$ cat src/rtl/mem_bus_arbiter_pkg.sv
// rtl/mem_bus_arbiter_pkg.sv - shared types and constants for the memory bus arbiter
package mem_bus_arbiter_pkg;

   typedef enum logic [1:0] {
      ST_IDLE   = 2'd0,
      ST_ACCESS = 2'd1,
      ST_DONE   = 2'd2
   } arb_state_e;

   localparam logic [1:0] GRANT_NONE = 2'b00;
   localparam logic [1:0] GRANT_C    = 2'b01;
   localparam logic [1:0] GRANT_X    = 2'b10;

   localparam int MEM_ARB_MAX_WAIT = 15;

   // X wins when it asks alone, or on contention when X is the preferred side.
   function automatic logic pick_x(input logic c_req, input logic x_req, input logic prefer_x);
      return x_req & (~c_req | prefer_x);
   endfunction

endpackage

$ cat src/rtl/mem_bus_arbiter_reg32.sv
// rtl/mem_bus_arbiter_reg32.sv - 32-bit enabled holding register with async active-low reset
module mem_bus_arbiter_reg32 (
   input  logic        clk,
   input  logic        rst_n,
   input  logic        en,
   input  logic [31:0] d,
   output logic [31:0] q
);

   logic [31:0] data_d;
   logic [31:0] data_q;

   always_comb begin
      data_d = data_q;
      if (en) data_d = d;
   end

   always_ff @(posedge clk or negedge rst_n) begin
      if (!rst_n) data_q <= '0;
      else        data_q <= data_d;
   end

   assign q = data_q;

endmodule

$ cat src/rtl/mem_bus_arbiter.sv
// rtl/mem_bus_arbiter.sv - two-port (CPU/aux) arbiter for a single-ported memory with fixed wait states
// Define MEM_ARB_RR_EN for round-robin contention; otherwise the CPU port always wins.
module mem_bus_arbiter
   import mem_bus_arbiter_pkg::*;
#(
   parameter int ADDR_W      = 32,
   parameter int WAIT_STATES = 1
) (
   input  logic              iClk,
   input  logic              nRst,
   input  logic              iC_Read,
   input  logic              iC_Write,
   input  logic [ADDR_W-1:0] iC_Addr,
   input  logic [31:0]       iC_WData,
   output logic [31:0]       oC_RData,
   output logic              oC_Rdy,
   input  logic              iX_Read,
   input  logic              iX_Write,
   input  logic [ADDR_W-1:0] iX_Addr,
   input  logic [31:0]       iX_WData,
   output logic [31:0]       oX_RData,
   output logic              oX_Rdy,
   output logic [ADDR_W-1:0] oMemAddr,
   output logic [31:0]       oMemWData,
   output logic              oMemRead,
   output logic              oMemWrite,
   input  logic [31:0]       iMemRData,
   output logic [1:0]        oGrant
);

   localparam logic [3:0] WAIT_CNT = 4'(WAIT_STATES);

   arb_state_e        state_d, state_q;
   logic [1:0]        grant_d, grant_q;
   logic [ADDR_W-1:0] addr_d, addr_q;
   logic [31:0]       wdata_d, wdata_q;
   logic              wr_d, wr_q;
   logic [3:0]        cnt_d, cnt_q;

   logic c_req, x_req, win_x, prefer_x;
   logic rd_done_c, rd_done_x;

   assign c_req = iC_Read | iC_Write;
   assign x_req = iX_Read | iX_Write;

`ifdef MEM_ARB_RR_EN
   logic last_x_d, last_x_q;

   assign prefer_x = ~last_x_q;

   always_comb begin
      last_x_d = last_x_q;
      if (state_q == ST_IDLE && (c_req | x_req)) last_x_d = win_x;
   end

   // Resets to X so that the first contention goes to the CPU.
   always_ff @(posedge iClk or negedge nRst) begin
      if (!nRst) last_x_q <= 1'b1;
      else       last_x_q <= last_x_d;
   end
`else
   assign prefer_x = 1'b0;
`endif

   assign win_x = pick_x(c_req, x_req, prefer_x);

   always_comb begin
      state_d   = state_q;
      grant_d   = grant_q;
      addr_d    = addr_q;
      wdata_d   = wdata_q;
      wr_d      = wr_q;
      cnt_d     = cnt_q;
      rd_done_c = 1'b0;
      rd_done_x = 1'b0;
      case (state_q)
         ST_IDLE: begin
            if (c_req | x_req) begin
               grant_d = win_x ? GRANT_X : GRANT_C;
               addr_d  = win_x ? iX_Addr : iC_Addr;
               wdata_d = win_x ? iX_WData : iC_WData;
               wr_d    = win_x ? iX_Write : iC_Write;
               cnt_d   = WAIT_CNT;
               state_d = ST_ACCESS;
            end
         end
         ST_ACCESS: begin
            if (cnt_q == 4'd0) begin
               rd_done_c = ~wr_q & grant_q[0];
               rd_done_x = ~wr_q & grant_q[1];
               state_d   = ST_DONE;
            end else begin
               cnt_d = cnt_q - 4'd1;
            end
         end
         ST_DONE: begin
            grant_d = GRANT_NONE;
            state_d = ST_IDLE;
         end
         default: begin
            grant_d = GRANT_NONE;
            state_d = ST_IDLE;
         end
      endcase
   end

   always_ff @(posedge iClk or negedge nRst) begin
      if (!nRst) begin
         state_q <= ST_IDLE;
         grant_q <= GRANT_NONE;
         addr_q  <= '0;
         wdata_q <= '0;
         wr_q    <= 1'b0;
         cnt_q   <= 4'd0;
      end else begin
         state_q <= state_d;
         grant_q <= grant_d;
         addr_q  <= addr_d;
         wdata_q <= wdata_d;
         wr_q    <= wr_d;
         cnt_q   <= cnt_d;
      end
   end

   mem_bus_arbiter_reg32 u_c_rdata (
      .clk   (iClk),
      .rst_n (nRst),
      .en    (rd_done_c),
      .d     (iMemRData),
      .q     (oC_RData)
   );

   mem_bus_arbiter_reg32 u_x_rdata (
      .clk   (iClk),
      .rst_n (nRst),
      .en    (rd_done_x),
      .d     (iMemRData),
      .q     (oX_RData)
   );

   // Ready is high for an idle port and for exactly the DONE cycle of its own access.
   assign oC_Rdy    = ~c_req | (state_q == ST_DONE && grant_q[0]);
   assign oX_Rdy    = ~x_req | (state_q == ST_DONE && grant_q[1]);
   assign oGrant    = grant_q;
   assign oMemAddr  = addr_q;
   assign oMemWData = wdata_q;
   assign oMemRead  = (state_q == ST_ACCESS) & ~wr_q;
   assign oMemWrite = (state_q == ST_ACCESS) & wr_q;

endmodule

$ cat config.mk
export PLATFORM = asap7
export DESIGN_NAME = mem_bus_arbiter
export DESIGN_NICKNAME = d
export VERILOG_FILES = /design/src/rtl/mem_bus_arbiter_pkg.sv /design/src/rtl/mem_bus_arbiter_reg32.sv /design/src/rtl/mem_bus_arbiter.sv
export SDC_FILE = /design/constraint.sdc
export NUM_CORES = 1
export LEC_CHECK = 0
export BUFFER_PORTS_ARGS = -buffer_cell BUFx3_ASAP7_75t_R
export CAP_MARGIN = 15
export CORE_MARGIN = 1.2
export CORE_UTILIZATION = 55
export CORNER = WC
export DETAILED_ROUTE_END_ITERATION = 8
export GPL_TIMING_DRIVEN = 0
export PLACE_DENSITY = 0.95
export SYNTH_ARGS = -nofsm -noshare
export SYNTH_HDL_FRONTEND = slang
export SYNTH_HIERARCHICAL = 1
export SYNTH_MINIMUM_KEEP_SIZE = 0
export SYNTH_SLANG_ARGS = --single-unit
export TNS_END_PERCENT = 30
$ cat constraint.sdc
# times in ps, capacitances in fF
create_clock -name iClk -period 846 [get_ports iClk]
set_clock_uncertainty 5 [all_clocks]
set_input_delay 126.9 -clock iClk [delete_from_list [all_inputs] [get_ports iClk]]
set_output_delay 126.9 -clock iClk [all_outputs]
set_load 0.5 [all_outputs]
$ cat asap7_excerpts/config.mk
# From asap7/config.mk (excerpt)
# The design's config.mk overrides what is set with ?=.
export DONT_USE_CELLS          = *x1p*_ASAP7* *xp*_ASAP7*
export DONT_USE_CELLS          += SDF* ICG*
export PLACE_DENSITY ?= 0.60
export MIN_ROUTING_LAYER       ?= M2
export MIN_CLK_ROUTING_LAYER   ?= M4
export MAX_ROUTING_LAYER       ?= M7
$ cat asap7_excerpts/tech.lef
# From asap7/lef/asap7_tech_1x_201209.lef (excerpt)
LAYER M1
  TYPE ROUTING ;
  DIRECTION VERTICAL ;
  PITCH 0.036 ;
  WIDTH 0.018 ;
END M1
LAYER M2
  TYPE ROUTING ;
  DIRECTION HORIZONTAL ;
  WIDTH 0.018 ;
  PITCH 0.045 0.036 ;
END M2
LAYER M3
  TYPE ROUTING ;
  DIRECTION VERTICAL ;
  PITCH 0.036 ;
  WIDTH 0.018 ;
END M3
LAYER M4
  TYPE ROUTING ;
  DIRECTION HORIZONTAL ;
  PITCH 0.048 ;
  WIDTH 0.024 ;
END M4
LAYER M5
  TYPE ROUTING ;
  DIRECTION VERTICAL ;
  PITCH 0.048 ;
  WIDTH 0.024 ;
END M5
LAYER M6
  TYPE ROUTING ;
  DIRECTION HORIZONTAL ;
  PITCH 0.064 ;
  WIDTH 0.032 ;
END M6
LAYER M7
  TYPE ROUTING ;
  DIRECTION VERTICAL ;
  PITCH 0.064 ;
  WIDTH 0.032 ;
  TYPE ROUTING ;
  DIRECTION VERTICAL ;
END M7
# From asap7/lef/asap7sc7p5t_28_R_1x_220121a.lef (excerpt)
SITE asap7sc7p5t
  CLASS CORE ;
  SIZE 0.054 BY 0.270 ;
END asap7sc7p5t
$ cat asap7_excerpts/setRC.tcl
# From asap7/setRC.tcl (excerpt)
# kohm/um and fF/um, for estimates until the routed wires are extracted.
set_layer_rc -layer M2 -resistance 4.62311E-02 -capacitance 1.84542E-01
set_layer_rc -layer M3 -resistance 3.63251E-02 -capacitance 1.53955E-01
set_layer_rc -layer M4 -resistance 2.03083E-02 -capacitance 1.89434E-01
set_layer_rc -layer M5 -resistance 1.93005E-02 -capacitance 1.71593E-01
set_layer_rc -layer M6 -resistance 1.18619E-02 -capacitance 1.76146E-01
set_layer_rc -layer M7 -resistance 1.25311E-02 -capacitance 1.47030E-01
set_wire_rc -signal -resistance 3.23151E-02 -capacitance 1.73323E-01
set_wire_rc -clock -resistance 5.13971E-02 -capacitance 1.44549E-01
$ cat asap7_excerpts/cells.lib
/* An excerpt, not the whole library; the values are those that the flow read. Cells: for some kinds
   of gate, the type with the most total area after synthesis (run 1). It also covers part of the
   worst setup path after layout (run 1). Delay tables are given for some arcs of that path, cut to
   the rows and columns near its slews and loads. All files have the units and conditions of the
   first. Everything else is left out. */
/* asap7/lib/NLDM/asap7sc7p5t_AO_RVT_SS_nldm_211120.lib.gz */
library (asap7sc7p5t_AO_RVT_SS_nldm_211120) {
  delay_model : table_lookup;
  capacitive_load_unit (1,ff);
  leakage_power_unit : "1pW";
  time_unit : "1ps";
  voltage_unit : "1V";
  nom_temperature : 100;
  nom_voltage : 0.63;
  operating_conditions (PVT_0P63V_100C) {
    process : 1;
    temperature : 100;
    voltage : 0.63;
  }
  cell (AO222x2_ASAP7_75t_R) {
    area : 0.17496;
    leakage_power () {
      value : 2685.17;
    }
    pin (Y) {
      direction : output;
      function : "(A1 * A2) + (B1 * B2) + (C1 * C2)";
    }
    pin (A1) {
      direction : input;
      capacitance : 0.505873;
    }
    pin (A2) {
      direction : input;
      capacitance : 0.476042;
    }
    pin (B1) {
      direction : input;
      capacitance : 0.502801;
    }
    pin (B2) {
      direction : input;
      capacitance : 0.460242;
    }
    pin (C1) {
      direction : input;
      capacitance : 0.547447;
    }
    pin (C2) {
      direction : input;
      capacitance : 0.504078;
    }
  }
}
/* asap7/lib/NLDM/asap7sc7p5t_INVBUF_RVT_SS_nldm_220122.lib.gz */
library (asap7sc7p5t_INVBUF_RVT_SS_nldm_211120) {
  lu_table_template (delay_template_7x7_x1) {
    variable_1 : input_net_transition;
    variable_2 : total_output_net_capacitance;
  }
  cell (BUFx3_ASAP7_75t_R) {
    area : 0.08748;
    pin (Y) {
      direction : output;
      function : "A";
      timing () {
        related_pin : "A";
        timing_sense : positive_unate;
        timing_type : combinational;
        cell_fall (delay_template_7x7_x1) {
          index_1 ("10, 20, 40, 80");
          index_2 ("1.44, 2.88, 5.76");
          values ( \
            "26.432, 29.8185, 35.4588", \
            "30.0864, 33.4763, 39.1304", \
            "37.0392, 40.4033, 46.0787", \
            "47.6339, 51.3206, 57.2445" \
          );
        }
      }
    }
    pin (A) {
      direction : input;
      capacitance : 0.587707;
    }
  }
  cell (INVx1_ASAP7_75t_R) {
    area : 0.04374;
    leakage_power () {
      value : 707.158;
    }
    pin (Y) {
      direction : output;
      function : "!A";
      timing () {
        related_pin : "A";
        timing_sense : negative_unate;
        timing_type : combinational;
        cell_fall (delay_template_7x7_x1) {
          index_1 ("80, 160, 320");
          index_2 ("5.76, 11.52");
          values ( \
            "61.344, 89.3587", \
            "84.6722, 119.795", \
            "116.631, 166.354" \
          );
        }
      }
    }
    pin (A) {
      direction : input;
      capacitance : 0.578766;
    }
  }
}
/* asap7/lib/NLDM/asap7sc7p5t_OA_RVT_SS_nldm_211120.lib.gz */
library (asap7sc7p5t_OA_RVT_SS_nldm_211120) {
  lu_table_template (delay_template_7x7_x1) {
    variable_1 : input_net_transition;
    variable_2 : total_output_net_capacitance;
  }
  cell (OA31x2_ASAP7_75t_R) {
    area : 0.2187;
    leakage_power () {
      value : 2575.97;
    }
    pin (Y) {
      direction : output;
      function : "(A1 * B1) + (A2 * B1) + (A3 * B1)";
    }
    pin (A1) {
      direction : input;
      capacitance : 0.82115;
    }
    pin (A2) {
      direction : input;
      capacitance : 0.825409;
    }
    pin (A3) {
      direction : input;
      capacitance : 1.00409;
    }
    pin (B1) {
      direction : input;
      capacitance : 0.466158;
    }
  }
  cell (OAI21x1_ASAP7_75t_R) {
    area : 0.11664;
    pin (Y) {
      direction : output;
      function : "(!A1 * !A2) + (!B)";
      timing () {
        related_pin : "A2";
        timing_sense : negative_unate;
        timing_type : combinational;
        cell_fall (delay_template_7x7_x1) {
          index_1 ("40, 80");
          index_2 ("0.72, 1.44");
          values ( \
            "18.8855, 22.7291", \
            "24.6344, 29.6402" \
          );
        }
      }
    }
    pin (A1) {
      direction : input;
      capacitance : 1.02824;
    }
    pin (A2) {
      direction : input;
      capacitance : 0.874367;
    }
    pin (B) {
      direction : input;
      capacitance : 1.16756;
    }
  }
}
/* asap7/lib/NLDM/asap7sc7p5t_SEQ_RVT_SS_nldm_220123.lib */
library (asap7sc7p5t_SEQ_RVT_SS_nldm_220123) {
  lu_table_template (delay_template_7x7) {
    variable_1 : input_net_transition;
    variable_2 : total_output_net_capacitance;
  }
  cell (DFFASRHQNx1_ASAP7_75t_R) {
    area : 0.37908;
    leakage_power () {
      value : 4004.39;
    }
    pin (QN) {
      direction : output;
      function : "IQN";
      timing () {
        related_pin : "CLK";
        timing_sense : non_unate;
        timing_type : rising_edge;
        cell_rise (delay_template_7x7) {
          index_1 ("20, 40");
          index_2 ("2.88, 5.76");
          values ( \
            "102.605, 124.919", \
            "109.524, 131.846" \
          );
        }
      }
    }
    pin (CLK) {
      direction : input;
      capacitance : 0.433982;
    }
    pin (D) {
      direction : input;
      capacitance : 0.527811;
    }
    pin (RESETN) {
      direction : input;
      capacitance : 0.704025;
    }
    pin (SETN) {
      direction : input;
      capacitance : 1.02641;
    }
    ff (IQN,IQNN) {
      clear : "!SETN";
      clocked_on : "CLK";
      next_state : "!D";
      preset : "!RESETN";
    }
  }
}
/* asap7/lib/NLDM/asap7sc7p5t_SIMPLE_RVT_SS_nldm_211120.lib.gz */
library (asap7sc7p5t_SIMPLE_RVT_SS_nldm_211120) {
  lu_table_template (delay_template_7x7_x1) {
    variable_1 : input_net_transition;
    variable_2 : total_output_net_capacitance;
  }
  cell (NAND2x1_ASAP7_75t_R) {
    area : 0.08748;
    pin (Y) {
      direction : output;
      function : "(!A) + (!B)";
      timing () {
        related_pin : "A";
        timing_sense : negative_unate;
        timing_type : combinational;
        cell_rise (delay_template_7x7_x1) {
          index_1 ("20, 40, 80, 160");
          index_2 ("1.44, 2.88");
          values ( \
            "25.1208, 34.5319", \
            "32.5429, 42.1174", \
            "44.0199, 56.3233", \
            "59.9014, 76.6312" \
          );
        }
      }
    }
    pin (A) {
      direction : input;
      capacitance : 0.924899;
    }
    pin (B) {
      direction : input;
      capacitance : 0.924444;
    }
  }
  cell (NOR2x1_ASAP7_75t_R) {
    area : 0.08748;
    leakage_power () {
      value : 1352.53;
    }
    pin (Y) {
      direction : output;
      function : "(!A * !B)";
    }
    pin (A) {
      direction : input;
      capacitance : 0.940205;
    }
    pin (B) {
      direction : input;
      capacitance : 0.955654;
    }
  }
}
# Cells and area after synthesis (run 1), for the excerpt's cell types
# synth_cell_usage
cell_type	n	total_area_um2
DFFASRHQNx1	137	51.934
AO222x2	40	6.998
INVx1	137	5.992
NOR2x1	66	5.774
OA31x2	26	5.686
BUFx3	12	1.050
NAND2x1	3	0.262
OAI21x1	2	0.233
other types (19)	206	21.797
total	629	99.727

# Worst setup path after layout (run 1), arc by arc
# Loads are pin plus wire capacitance. Wire resistance can move a delay away from a plain table lookup.
# layout_launch
path_kind	flip-flop to output port
launch_clk_at_ps	123.4
# layout_arcs
cell_type	arc	edges	input_wire_delay_ps	input_slew_ps	fanout	load_fF	cell_delay_ps	t_out_ps
DFFASRHQNx1	CLK->QN	rise->rise	0.0	22.8	8	5.71	124.9	248.3
INVx1	A->Y	rise->fall	1.2	102.8	6	5.80	68.0	317.4
NAND2x1	A->Y	fall->rise	0.3	79.3	2	2.01	48.7	366.4
OAI21x1	A2->Y	rise->fall	0.2	54.1	1	0.64	20.4	387.0
BUFx3	A->Y	fall->fall	0.0	25.2	1	1.59	32.2	419.2
# layout_path_end
arrival_time_ps	419.4
required_ps	714.1
setup_slack_ps	294.7

==> results of run 1 <==
routing by layer:
metal	GRT usage, %	wire length [µm]
M7	0	0
M6	0	0
M5	5.01	166
M4	9.15	529
M3	24.6	1230
M2	25.2	764
per-stage QoR:
stage               setup slack, ps  power [mW]  cells  cell area, µm²
floorplan                       417       0.518    763             106
global placement                381       0.661   1160             135
detailed placement              380       0.669   1162             136
CTS                             294       0.812   1194             141
global route                    274       0.837   1194             141
finish                          295       0.811   1194             141
sequential cells by signal, summed over array words and instances (netlist names):
register,count
cnt_q,4
oGrant,2
oMemAddr,32
oMemWData,32
state_q,2
u_c_rdata/q,32
u_x_rdata/q,32
wr_q,1
critical path, delay by kind of cell (launching register included):
family,cells,cell delay [ps]
DFF,1,125
AOI/OAI and AO/OA,1,20
buffers and inverters,2,100
and+or+nand+nor,1,49
timing repair:
item	in CTS	in global routing
resized for setup	0	0
hold endpoints to repair	30	0
hold buffers	1	0
power groups by stage:
stage	logic [mW]	registers [mW]	clock network [mW]
detailed placement	0.392	0.277	0
CTS	0.394	0.275	0.143
floorplan	0.246	0.272	0
finish	0.394	0.274	0.143
global route	0.411	0.278	0.148
global placement	0.385	0.276	0
layout make-up:
class	instances	area [µm²]	area share [%]
Sequential cell	137	51.9	36.9
Multi-Input combinational cell	305	35.3	25.1
Timing Repair Buffer	302	27.2	19.3
Buffer	47	6.34	4.51
Inverter	137	5.99	4.26
Tie cell	137	5.99	4.26
Clock buffer	19	3.78	2.68
Tap cell	98	2.86	2.03
Clock inverter	12	1.31	0.933
cells by family after synthesis:
logic type / Yosys count
AOI/OAI and AO/OA: 189
buffers and inverters: 184
DFF: 137
and+or+nand+nor: 116
other: 3
synth_stat cells:
cell type / count
OR4x1: 2
DFFASRHQNx1: 137
BUFx12f: 14
BUFx3: 12
AO21x2: 56
NOR3x1: 1
TIEHIx1: 3
NAND3x1: 1
OR2x2: 4
OA21x2: 25
AND3x1: 30
AND2x4: 1
BUFx2: 19
NAND2x1: 3
OR3x1: 2
BUFx4f: 2
AO21x1: 38
AOI21x1: 1
NOR2x1: 66
AO222x2: 40
AOI211x1: 1
INVx1: 137
OAI21x1: 2
OA31x2: 26
AND3x4: 1
AND4x1: 2
AND2x2: 3
how the worst max path moves through the flow:
| stage | endpoint | slack (ps) | cells past startpoint |
|---|---|---|---|
| 6_report | oX_Rdy | 295 | 4 |
| 5_1_grt | oC_Rdy | 274 | 4 |
| 4_1_cts | oC_Rdy | 294 | 4 |
| 3_5_place_dp | oX_Rdy | 380 | 6 |
| 3_3_place_gp | oX_Rdy | 381 | 6 |
| 2_1_floorplan | u_c_rdata/q[30] | 417 | 8 |
==> impl_metrics.csv, run 1 <==
group,metric,value,unit
routing,via_per_inst,6.67,
placement,place.gp.congestion,0.596,
run,max_cap_violations,0,
sta,fin_crit,551,ps
synth,synth_top_cell_area_share,52.1,%
cells_and_area,layout_commonest_cell,"BUFx3",
power_and_ir_drop,power_density,5760,mW/mm²
power_and_ir_drop,p_leak,1620,nW
critical_path,crit_chain,"INVx1, NAND2x1, OAI21x1, BUFx3",
routing,drtPass1Iterations,4,
sta,slew_viol_final,0,
critical_path,r2r_end,"u_x_rdata/q[30]",
synth,ys_types,27,
critical_path,crit_start,"state_q[1]",
critical_path,worstPathArrival,419,ps
critical_path,crit_required,714,ps
routing,drc,0,
placement,dpl.hpwl,2110,µm
synth,ys_warn_count,34,
sta,setup-tns-final,0,ps
synth,yosys.area.top_type,"DFFASRHQNx1",
sta,max_freq,1.81,GHz
cells_and_area,final_nets,1250,
synth,synth_seq_cells,137,
critical_path,cp-start-kind,"flop",
cells_and_area,insertedDiodeCount,0,
synth,yosysSeqAreaShare,52.1,%
placement,portBuffers,299,
clock_network,cts.clk_slew.worst_paths,23,ps
floorplan,start_util,56.3,%
sta,hold_viol_final,0,
synth,synth_compound_area_share,24.9,%
sta,finalSetupViolations,0,
clock_network,numCtsBuffers,17,
cells_and_area,layout_common_cells,"BUFx3, INVx1, DFFASRHQNx1, TIEHIx1, NOR2x1",
global_route,grt_max_degree,57,
routing,dr.first_iter.drc_count,164,
synth,synthXorXnorAreaFrac,0,%
power_and_ir_drop,combPwrFrac,48.5,%
global_route,grt_usage,12.9,%
floorplan,core_area,177,µm²
sta,whs,19.6,ps
critical_path,r2r_start,"state_q[0]",
power_and_ir_drop,ir_drop,2.03,mV
floorplan,ios,300,
routing,vias,7966,
power_and_ir_drop,p_int,557,µW
critical_path,cp-end-kind,"primary output",
cells_and_area,postLayoutCoreUtil,79.4,%
sta,min_period_over_period,65.2,%
clock_network,clock_path_buffers,2,
power_and_ir_drop,p_sw_share,31.1,%
cells_and_area,drive_gt1_share,48.9,%
sta,rsz0062_at_grt,"false",
floorplan,placementRows,49,
synth,synth_cells,629,
clock_network,cts_root_buffer,"BUFx4",
synth,syn_area,99.7,µm²
floorplan,die_w,15.9,µm
worst_hold_path,hp-class,"input pin to asynchronous set/reset pin",
clock_network,cts_tree,"built",
synth,synth_comb_area_leader,"compound AO/OA/AOI/OAI gates",
critical_path,worst_r2r_path_depth,8,
power_and_ir_drop,p_seq_share,33.8,%
power_and_ir_drop,pwr-share-clk,17.6,%
synth,avgSynthCellArea,0.159,µm²
clock_network,postCtsSetupBuffers,0,
critical_path,slowest_delay,125,ps
critical_path,worst-setup-path-type,"flop to primary output",
critical_path,rrSetupSlack,385,ps
cells_and_area,area_growth,41.1,%
routing,antenna_left,0,
routing,wl_per_cell,2.25,µm
floorplan,die_h,15.9,µm
cells_and_area,fillCellCount,721,
critical_path,crit_path_max_fanout,8,
synth,yosys.area_share.simple,10.6,%
floorplan,die-area,252,µm²
clock_network,htree_levels,4,
synth,synthAdderAreaFrac,0,%
sta,slew_headroom,67.9,%
critical_path,cp_slowest_cell,"DFFASRHQNx1",
sta,worstMarginPinSlew,103,ps
global_route,grt_overflow,0,
clock_network,cts.sinks,137,
clock_network,insertion_delay,123,ps
status,status,"complete, no violations",
global_route,grt_pass1_wl,4020,µm
power_and_ir_drop,p_sw,252,µW
routing,totalWireLength,2690,µm
global_route,grt_pass1_vias,7706,
synth,synth_area_leaders,"DFFASRHQNx1, AO222x2, INVx1",
Power figures use the tool's default switching activity.
==> run 2, diff against run 1 <==
--- a/config.mk
+++ b/config.mk
@@ -8,11 +8,11 @@
 export BUFFER_PORTS_ARGS = -buffer_cell BUFx3_ASAP7_75t_R
 export CAP_MARGIN = 15
 export CORE_MARGIN = 1.2
-export CORE_UTILIZATION = 55
+export CORE_UTILIZATION = 46
 export CORNER = WC
 export DETAILED_ROUTE_END_ITERATION = 8
 export GPL_TIMING_DRIVEN = 0
-export PLACE_DENSITY = 0.95
+export PLACE_DENSITY = 0.9
 export SYNTH_ARGS = -nofsm -noshare
 export SYNTH_HDL_FRONTEND = slang
 export SYNTH_HIERARCHICAL = 1
==> constraint.sdc (replaced) <==
# times in ps, capacitances in fF
create_clock -name iClk -period 446 [get_ports iClk]
set_clock_uncertainty 5 [all_clocks]
set_input_delay 66.9 -clock iClk [delete_from_list [all_inputs] [get_ports iClk]]
set_output_delay 66.9 -clock iClk [all_outputs]
set_load 0.5 [all_outputs]
==> run 2 against run 1 <==
Final cell count increased by 18%. Die area increased by 17%. Routed wire length increased by 21%. Register-to-register slack got worse by 380 ps. Non-clock buffer count increased by 207. Sequential cell count unchanged. Cell area increased by 11%. Critical endpoint is now oMemAddr[12]. Clock-buffer cell count increased by 1. Clock power increased by 88%. Largest cell class unchanged. Sequential power increased by 92%. Highest routed layer unchanged.
==> impl_metrics.csv, run 2 (synthesis results as in run 1) <==
group,metric,value,unit
global_route,grt_pass1_wl,4980,µm
power_and_ir_drop,pwr-share-clk,16.9,%
cells_and_area,layout_common_cells,"BUFx3, BUFx2, DFFASRHQNx1, TIEHIx1, INVx1",
critical_path,crit_start,"state_q[1]",
sta,hold_viol_final,0,
critical_path,worst-setup-path-type,"flop to flop",
global_route,grt_pass1_vias,8932,
critical_path,rrSetupSlack,5,ps
routing,vias,9357,
critical_path,crit_required,532,ps
cells_and_area,final_cell_count_no_fill,1410,
status,status,"complete, no violations",
critical_path,cp-start-kind,"flop",
critical_path,r2r_start,"state_q[1]",
sta,fin_crit,441,ps
floorplan,die-area,293,µm²
placement,dpl.hpwl,2050,µm
routing,antenna_left,0,
clock_network,cts_root_buffer,"BUFx4",
clock_network,cts.clk_slew.worst_paths,25,ps
power_and_ir_drop,combPwrFrac,50.2,%
power_and_ir_drop,power_density,10200,mW/mm²
sta,slew_headroom,39.0,%
critical_path,worst_r2r_path_depth,6,
run,max_cap_violations,0,
sta,setup_ws,4.96,ps
routing,wl_per_cell,2.31,µm
clock_network,insertion_delay,121,ps
clock_network,clock_path_buffers,2,
clock_network,htree_levels,4,
floorplan,die_h,17.1,µm
worst_hold_path,hp-class,"input pin to flop",
sta,max_freq,2.27,GHz
placement,place.gp.congestion,0.571,
cells_and_area,final_nets,1457,
sta,worstMarginPinSlew,195,ps
power_and_ir_drop,p_seq_share,33.0,%
floorplan,placementRows,53,
routing,via_per_inst,6.64,
critical_path,crit_path_max_fanout,10,
placement,placedCellCount,1170,
clock_network,numCtsBuffers,17,
floorplan,ios,300,
sta,finalSetupViolations,0,
cells_and_area,insertedDiodeCount,0,
routing,drtPass1Iterations,4,
critical_path,worstPathArrival,527,ps
routing,dr.first_iter.drc_count,163,
cells_and_area,layout_commonest_cell,"BUFx3",
sta,rsz0062_at_grt,"true",
global_route,grt_max_degree,58,
routing,drc,0,
floorplan,start_util,47.6,%
power_and_ir_drop,power,1.59,mW
power_and_ir_drop,p_sw_share,32.3,%
power_and_ir_drop,p_leak,1810,nW
critical_path,cp-end-kind,"flop",
critical_path,crit_path_end,"oMemAddr[12]",
sta,min_period_over_period,98.9,%
clock_network,cts_tree,"built",
critical_path,r2r_end,"oMemAddr[12]",
placement,portBuffers,299,
power_and_ir_drop,ir_drop,3.73,mV
global_route,grt_overflow,0,
clock_network,cts.sinks,137,
placement,place_ws,-13.7,ps
power_and_ir_drop,p_int,1.08,mW
cells_and_area,postLayoutCoreUtil,74.4,%
sta,slew_viol_final,0,
power_and_ir_drop,p_sw,514,µW
routing,totalWireLength,3250,µm
global_route,grt_usage,13.1,%
cells_and_area,drive_gt1_share,57.3,%
cells_and_area,area_growth,56.2,%
floorplan,core_area,209,µm²
floorplan,die_w,17.1,µm
==> run 2: changes by cell type in the layout (fill, tap and decap cells not counted), sizes merged <==
cell	before	now
INV	148	149
CKINVDC	1	0
BUF	368	576
==> run 2: routing by layer <==
| layer | vias to the layer above | GRT usage, % | wire (µm) |
|---|---|---|---|
| M2 | 4810 | 27.0 | 971 |
| M6 | 0 | 0 | 0 |
| M4 | 173 | 7.50 | 589 |
| M1 | 3277 | - | - |
| M5 | 0 | 4.36 | 156 |
| M3 | 1097 | 25.9 | 1540 |
| M7 | - | 0 | 0 |
==> run 2: critical path, cell delays in order, from the launching register on <==
cell and delay, ps:
DFFASRHQNx1 122, BUFx2 53, AND2x4 36, NAND2x1 31
BUFx2 68, OA31x2 64, BUFx2 29
==> run 2: worst min-delay path by stage <==
| stage | cells after the start | slack [ps] | start | end |
|---|---|---|---|---|
| floorplan | 0 | 34 | nRst | cnt_q[0] |
| global placement | 1 | 82 | cnt_q[3] | cnt_q[3] |
| detailed placement | 1 | 71 | nRst | oMemAddr[13] |
| CTS | 3 | 1 | iX_WData[28] | oMemWData[28] |
| global route | 3 | 0.009 | iC_Write | wr_q |
| finish | 3 | 6 | iX_WData[6] | oMemWData[6] |
==> run 2: final cells by class <==
| class | instances | area, µm² |
|---|---|---|
| Buffer | 46 | 6.09 |
| Clock buffer | 20 | 3.69 |
| Clock inverter | 12 | 1.15 |
| Fill cell | 731 | 53.7 |
| Inverter | 137 | 6.07 |
| Multi-Input combinational cell | 305 | 35.4 |
| Sequential cell | 137 | 51.9 |
| Tap cell | 106 | 3.09 |
| Tie cell | 137 | 5.99 |
| Timing Repair Buffer | 510 | 42.3 |
==> run 2: repair_timing <==
action                     in CTS  in global routing
resized for setup               8                  1
pin swaps                       0                  0
hold buffers                  195                  9
setup endpoints to repair      64                  3
hold endpoints to repair      157                  8
setup buffers                   5                  0
==> run 2: power groups by stage <==
| stage | logic, mW | registers (mW) | clock network (mW) |
|---|---|---|---|
| after floorplan | 0.466 | 0.516 | 0 |
| after global placement | 0.730 | 0.523 | 0 |
| after detailed placement | 0.740 | 0.525 | 0 |
| after CTS | 0.786 | 0.519 | 0.269 |
| after global routing | 0.830 | 0.532 | 0.280 |
| final | 0.799 | 0.526 | 0.269 |
==> run 2: through the flow <==
| stage | cell area (µm²) | hold WS (ps) | TNS [ps] |
|---|---|---|---|
| after global placement | 135 | 81.6 | -268 |
| after floorplan | 106 | 33.7 | 0 |
| after detailed placement | 136 | 71.0 | -636 |
| after global routing | 156 | 0.00888 | -1.19 |
| final | 156 | 6.33 | 0 |
| after CTS | 155 | 1.31 | 0 |
==> run 3, diff against run 2 <==
--- a/config.mk
+++ b/config.mk
@@ -7,6 +7,7 @@
 export LEC_CHECK = 0
 export BUFFER_PORTS_ARGS = -buffer_cell BUFx3_ASAP7_75t_R
 export CAP_MARGIN = 15
+export CORE_ASPECT_RATIO = 0.9
 export CORE_MARGIN = 1.2
 export CORE_UTILIZATION = 46
 export CORNER = WC
==> run 3 against run 2 <==
The run now ends with setup timing unresolved. Fmax is 2.0% lower. First-iteration DRC count is 57% higher. Final cell count is 0.28% higher. Setup slack worse by 8.9 ps. Via count is 2.4% higher. Power is 3.1% higher. Critical endpoint is now oMemWData[26]. Largest power group unchanged. Highest routed layer unchanged.
==> impl_metrics.csv, run 3 (synthesis results as in run 1) <==
group,metric,value,unit
critical_path,crit_family,"buffers and inverters",
routing,drtPass1Iterations,4,
critical_path,critPathBufInv,5,
global_route,grt_usage,13.5,%
clock_network,cts_tree,"built",
floorplan,core_area,213,µm²
clock_network,cts.clk_slew.worst_paths,24,ps
floorplan,die_w,17.9,µm
critical_path,worst-setup-path-type,"flop to flop",
clock_network,cts.sinks,137,
clock_network,clock_path_buffers,2,
power_and_ir_drop,p_leak,1840,nW
clock_network,numCtsBuffers,17,
power_and_ir_drop,power_density,10500,mW/mm²
floorplan,placementRows,51,
sta,finalSetupViolations,1,
routing,vias,9586,
cells_and_area,final_cell_count_no_fill,1414,
critical_path,worst_r2r_path_depth,8,
sta,worstMarginPinSlew,170,ps
placement,place.gp.congestion,0.558,
sta,slew_viol_final,0,
worst_hold_path,hold_depth,3,
cells_and_area,final_nets,1465,
global_route,grt_max_degree,58,
cells_and_area,multiInputGateArea,35.4,µm²
sta,max_freq,2.22,GHz
critical_path,worst-path-stages,8,
global_route,grt_pass1_wl,4990,µm
clock_network,insertion_delay,123,ps
critical_path,cp-start-kind,"flop",
power_and_ir_drop,ir_drop,4.17,mV
cells_and_area,fillCellCount,753,
cells_and_area,insertedDiodeCount,0,
critical_path,cp_slowest_cell,"DFFASRHQNx1",
floorplan,die-area,293,µm²
global_route,grt_overflow,0,
cells_and_area,stdcell_area,157,µm²
critical_path,crit_chain,"BUFx3, BUFx6f, AND2x4, BUFx12f, AND2x2, BUFx3, AO222x2, BUFx2",
sta,min_period_over_period,101,%
routing,dr.first_iter.drc_count,256,
routing,antenna_left,0,
clock_network,cts_root_buffer,"BUFx4",
floorplan,ios,300,
global_route,grt_pass1_vias,9050,
cells_and_area,area_growth,57.5,%
placement,placedCellCount,1166,
power_and_ir_drop,power,1.64,mW
clock_network,htree_levels,4,
cells_and_area,layout_common_cells,"BUFx3, BUFx2, DFFASRHQNx1, TIEHIx1, INVx1",
critical_path,crit_path_max_fanout,10,
cells_and_area,seq_area,51.9,µm²
routing,wl_per_cell,2.44,µm
sta,hold_viol_final,0,
sta,fin_crit,450,ps
sta,setup_ws,-3.90,ps
sta,slew_headroom,46.9,%
floorplan,start_util,46.9,%
placement,placed_area,136,µm²
floorplan,die_h,16.4,µm
run,max_cap_violations,0,
routing,via_per_inst,6.78,
critical_path,worstPathArrival,558,ps
status,violations,"setup timing",
routing,totalWireLength,3460,µm
status,status,"complete, but fails checks",
cells_and_area,layout_commonest_cell,"BUFx3",
cells_and_area,drive_gt1_share,57.5,%
critical_path,cp-end-kind,"flop",
critical_path,path_common_cell,"BUFx3",
placement,dpl.hpwl,2130,µm
worst_hold_path,hp-class,"input pin to flop",
critical_path,crit_required,554,ps
critical_path,slowest_delay,102,ps
placement,portBuffers,299,
routing,drc,0,
==> run 3: changes by cell type in the layout (fill, tap and decap cells not counted), sizes merged <==
cell,change
BUF,+10
INV,-3
CKINVDC,+1
==> run 3: path summary, 6_finish.rpt <==
path                       slack [ps]       endpoint       start
setup / recovery                   -4  oMemWData[26]  state_q[1]
hold / removal                      6    oMemAddr[0]  iC_Addr[0]
setup reg to reg                   -4  oMemWData[26]  state_q[1]
hold reg to reg                    86       cnt_q[3]    cnt_q[3]
max in group asynchronous         337   oMemAddr[25]        nRst
min in group asynchronous          12   oMemAddr[24]        nRst
==> run 3: routing by layer <==
layer	vias to the layer above	global-route usage, %	routed length [µm]
M4	164	6.95	616
M1	3293	-	-
M2	4954	27.7	985
M6	0	0	0
M5	0	3.76	163
M3	1175	27.6	1690
M7	-	0	0
==> run 3: cell type report <==
class                   instances  share of cell area [%]
inverters                     137                    3.84
repair buffers                519                    27.6
multi-input cells             305                    22.5
well taps                     102                    1.89
clock buffers                  22                    2.67
flip-flops and latches        137                    33.1
tie cells                     137                    3.82
clock inverters                10                   0.771
plain buffers                  45                    3.84
==> run 3: where the power goes <==
part	leakage (nW)	switching (mW)	total (mW)	internal, mW
logic	1430	0.337	0.834	0.495
clock network	103	0.122	0.284	0.162
registers	310	0.0703	0.525	0.454
==> run 3: tightest hold or removal path, stage by stage <==
cell and delay, ps:
BUFx2 23, BUFx3 25, AO222x2 43
==> run 3: stage by stage <==
stage	setup slack [ps]	hold WS [ps]	setup TNS (ps)	util, %
final	-3.90	6.44	-3.90	73.9
after global routing	-5.56	0.0120	-5.56	73.9
after global placement	-7.63	81.6	-283	63.3
after detailed placement	-11.0	66.7	-488	63.8
after CTS	3.52	0.739	0	73.3
after floorplan	16.7	33.7	0	-
==> run 3: what timing repair did <==
action                     CTS  global route
cloned                       0             0
setup buffers                4             2
hold buffers               196            16
setup endpoints to repair   64            13
gates resized for setup      5             2
hold endpoints to repair   188            13
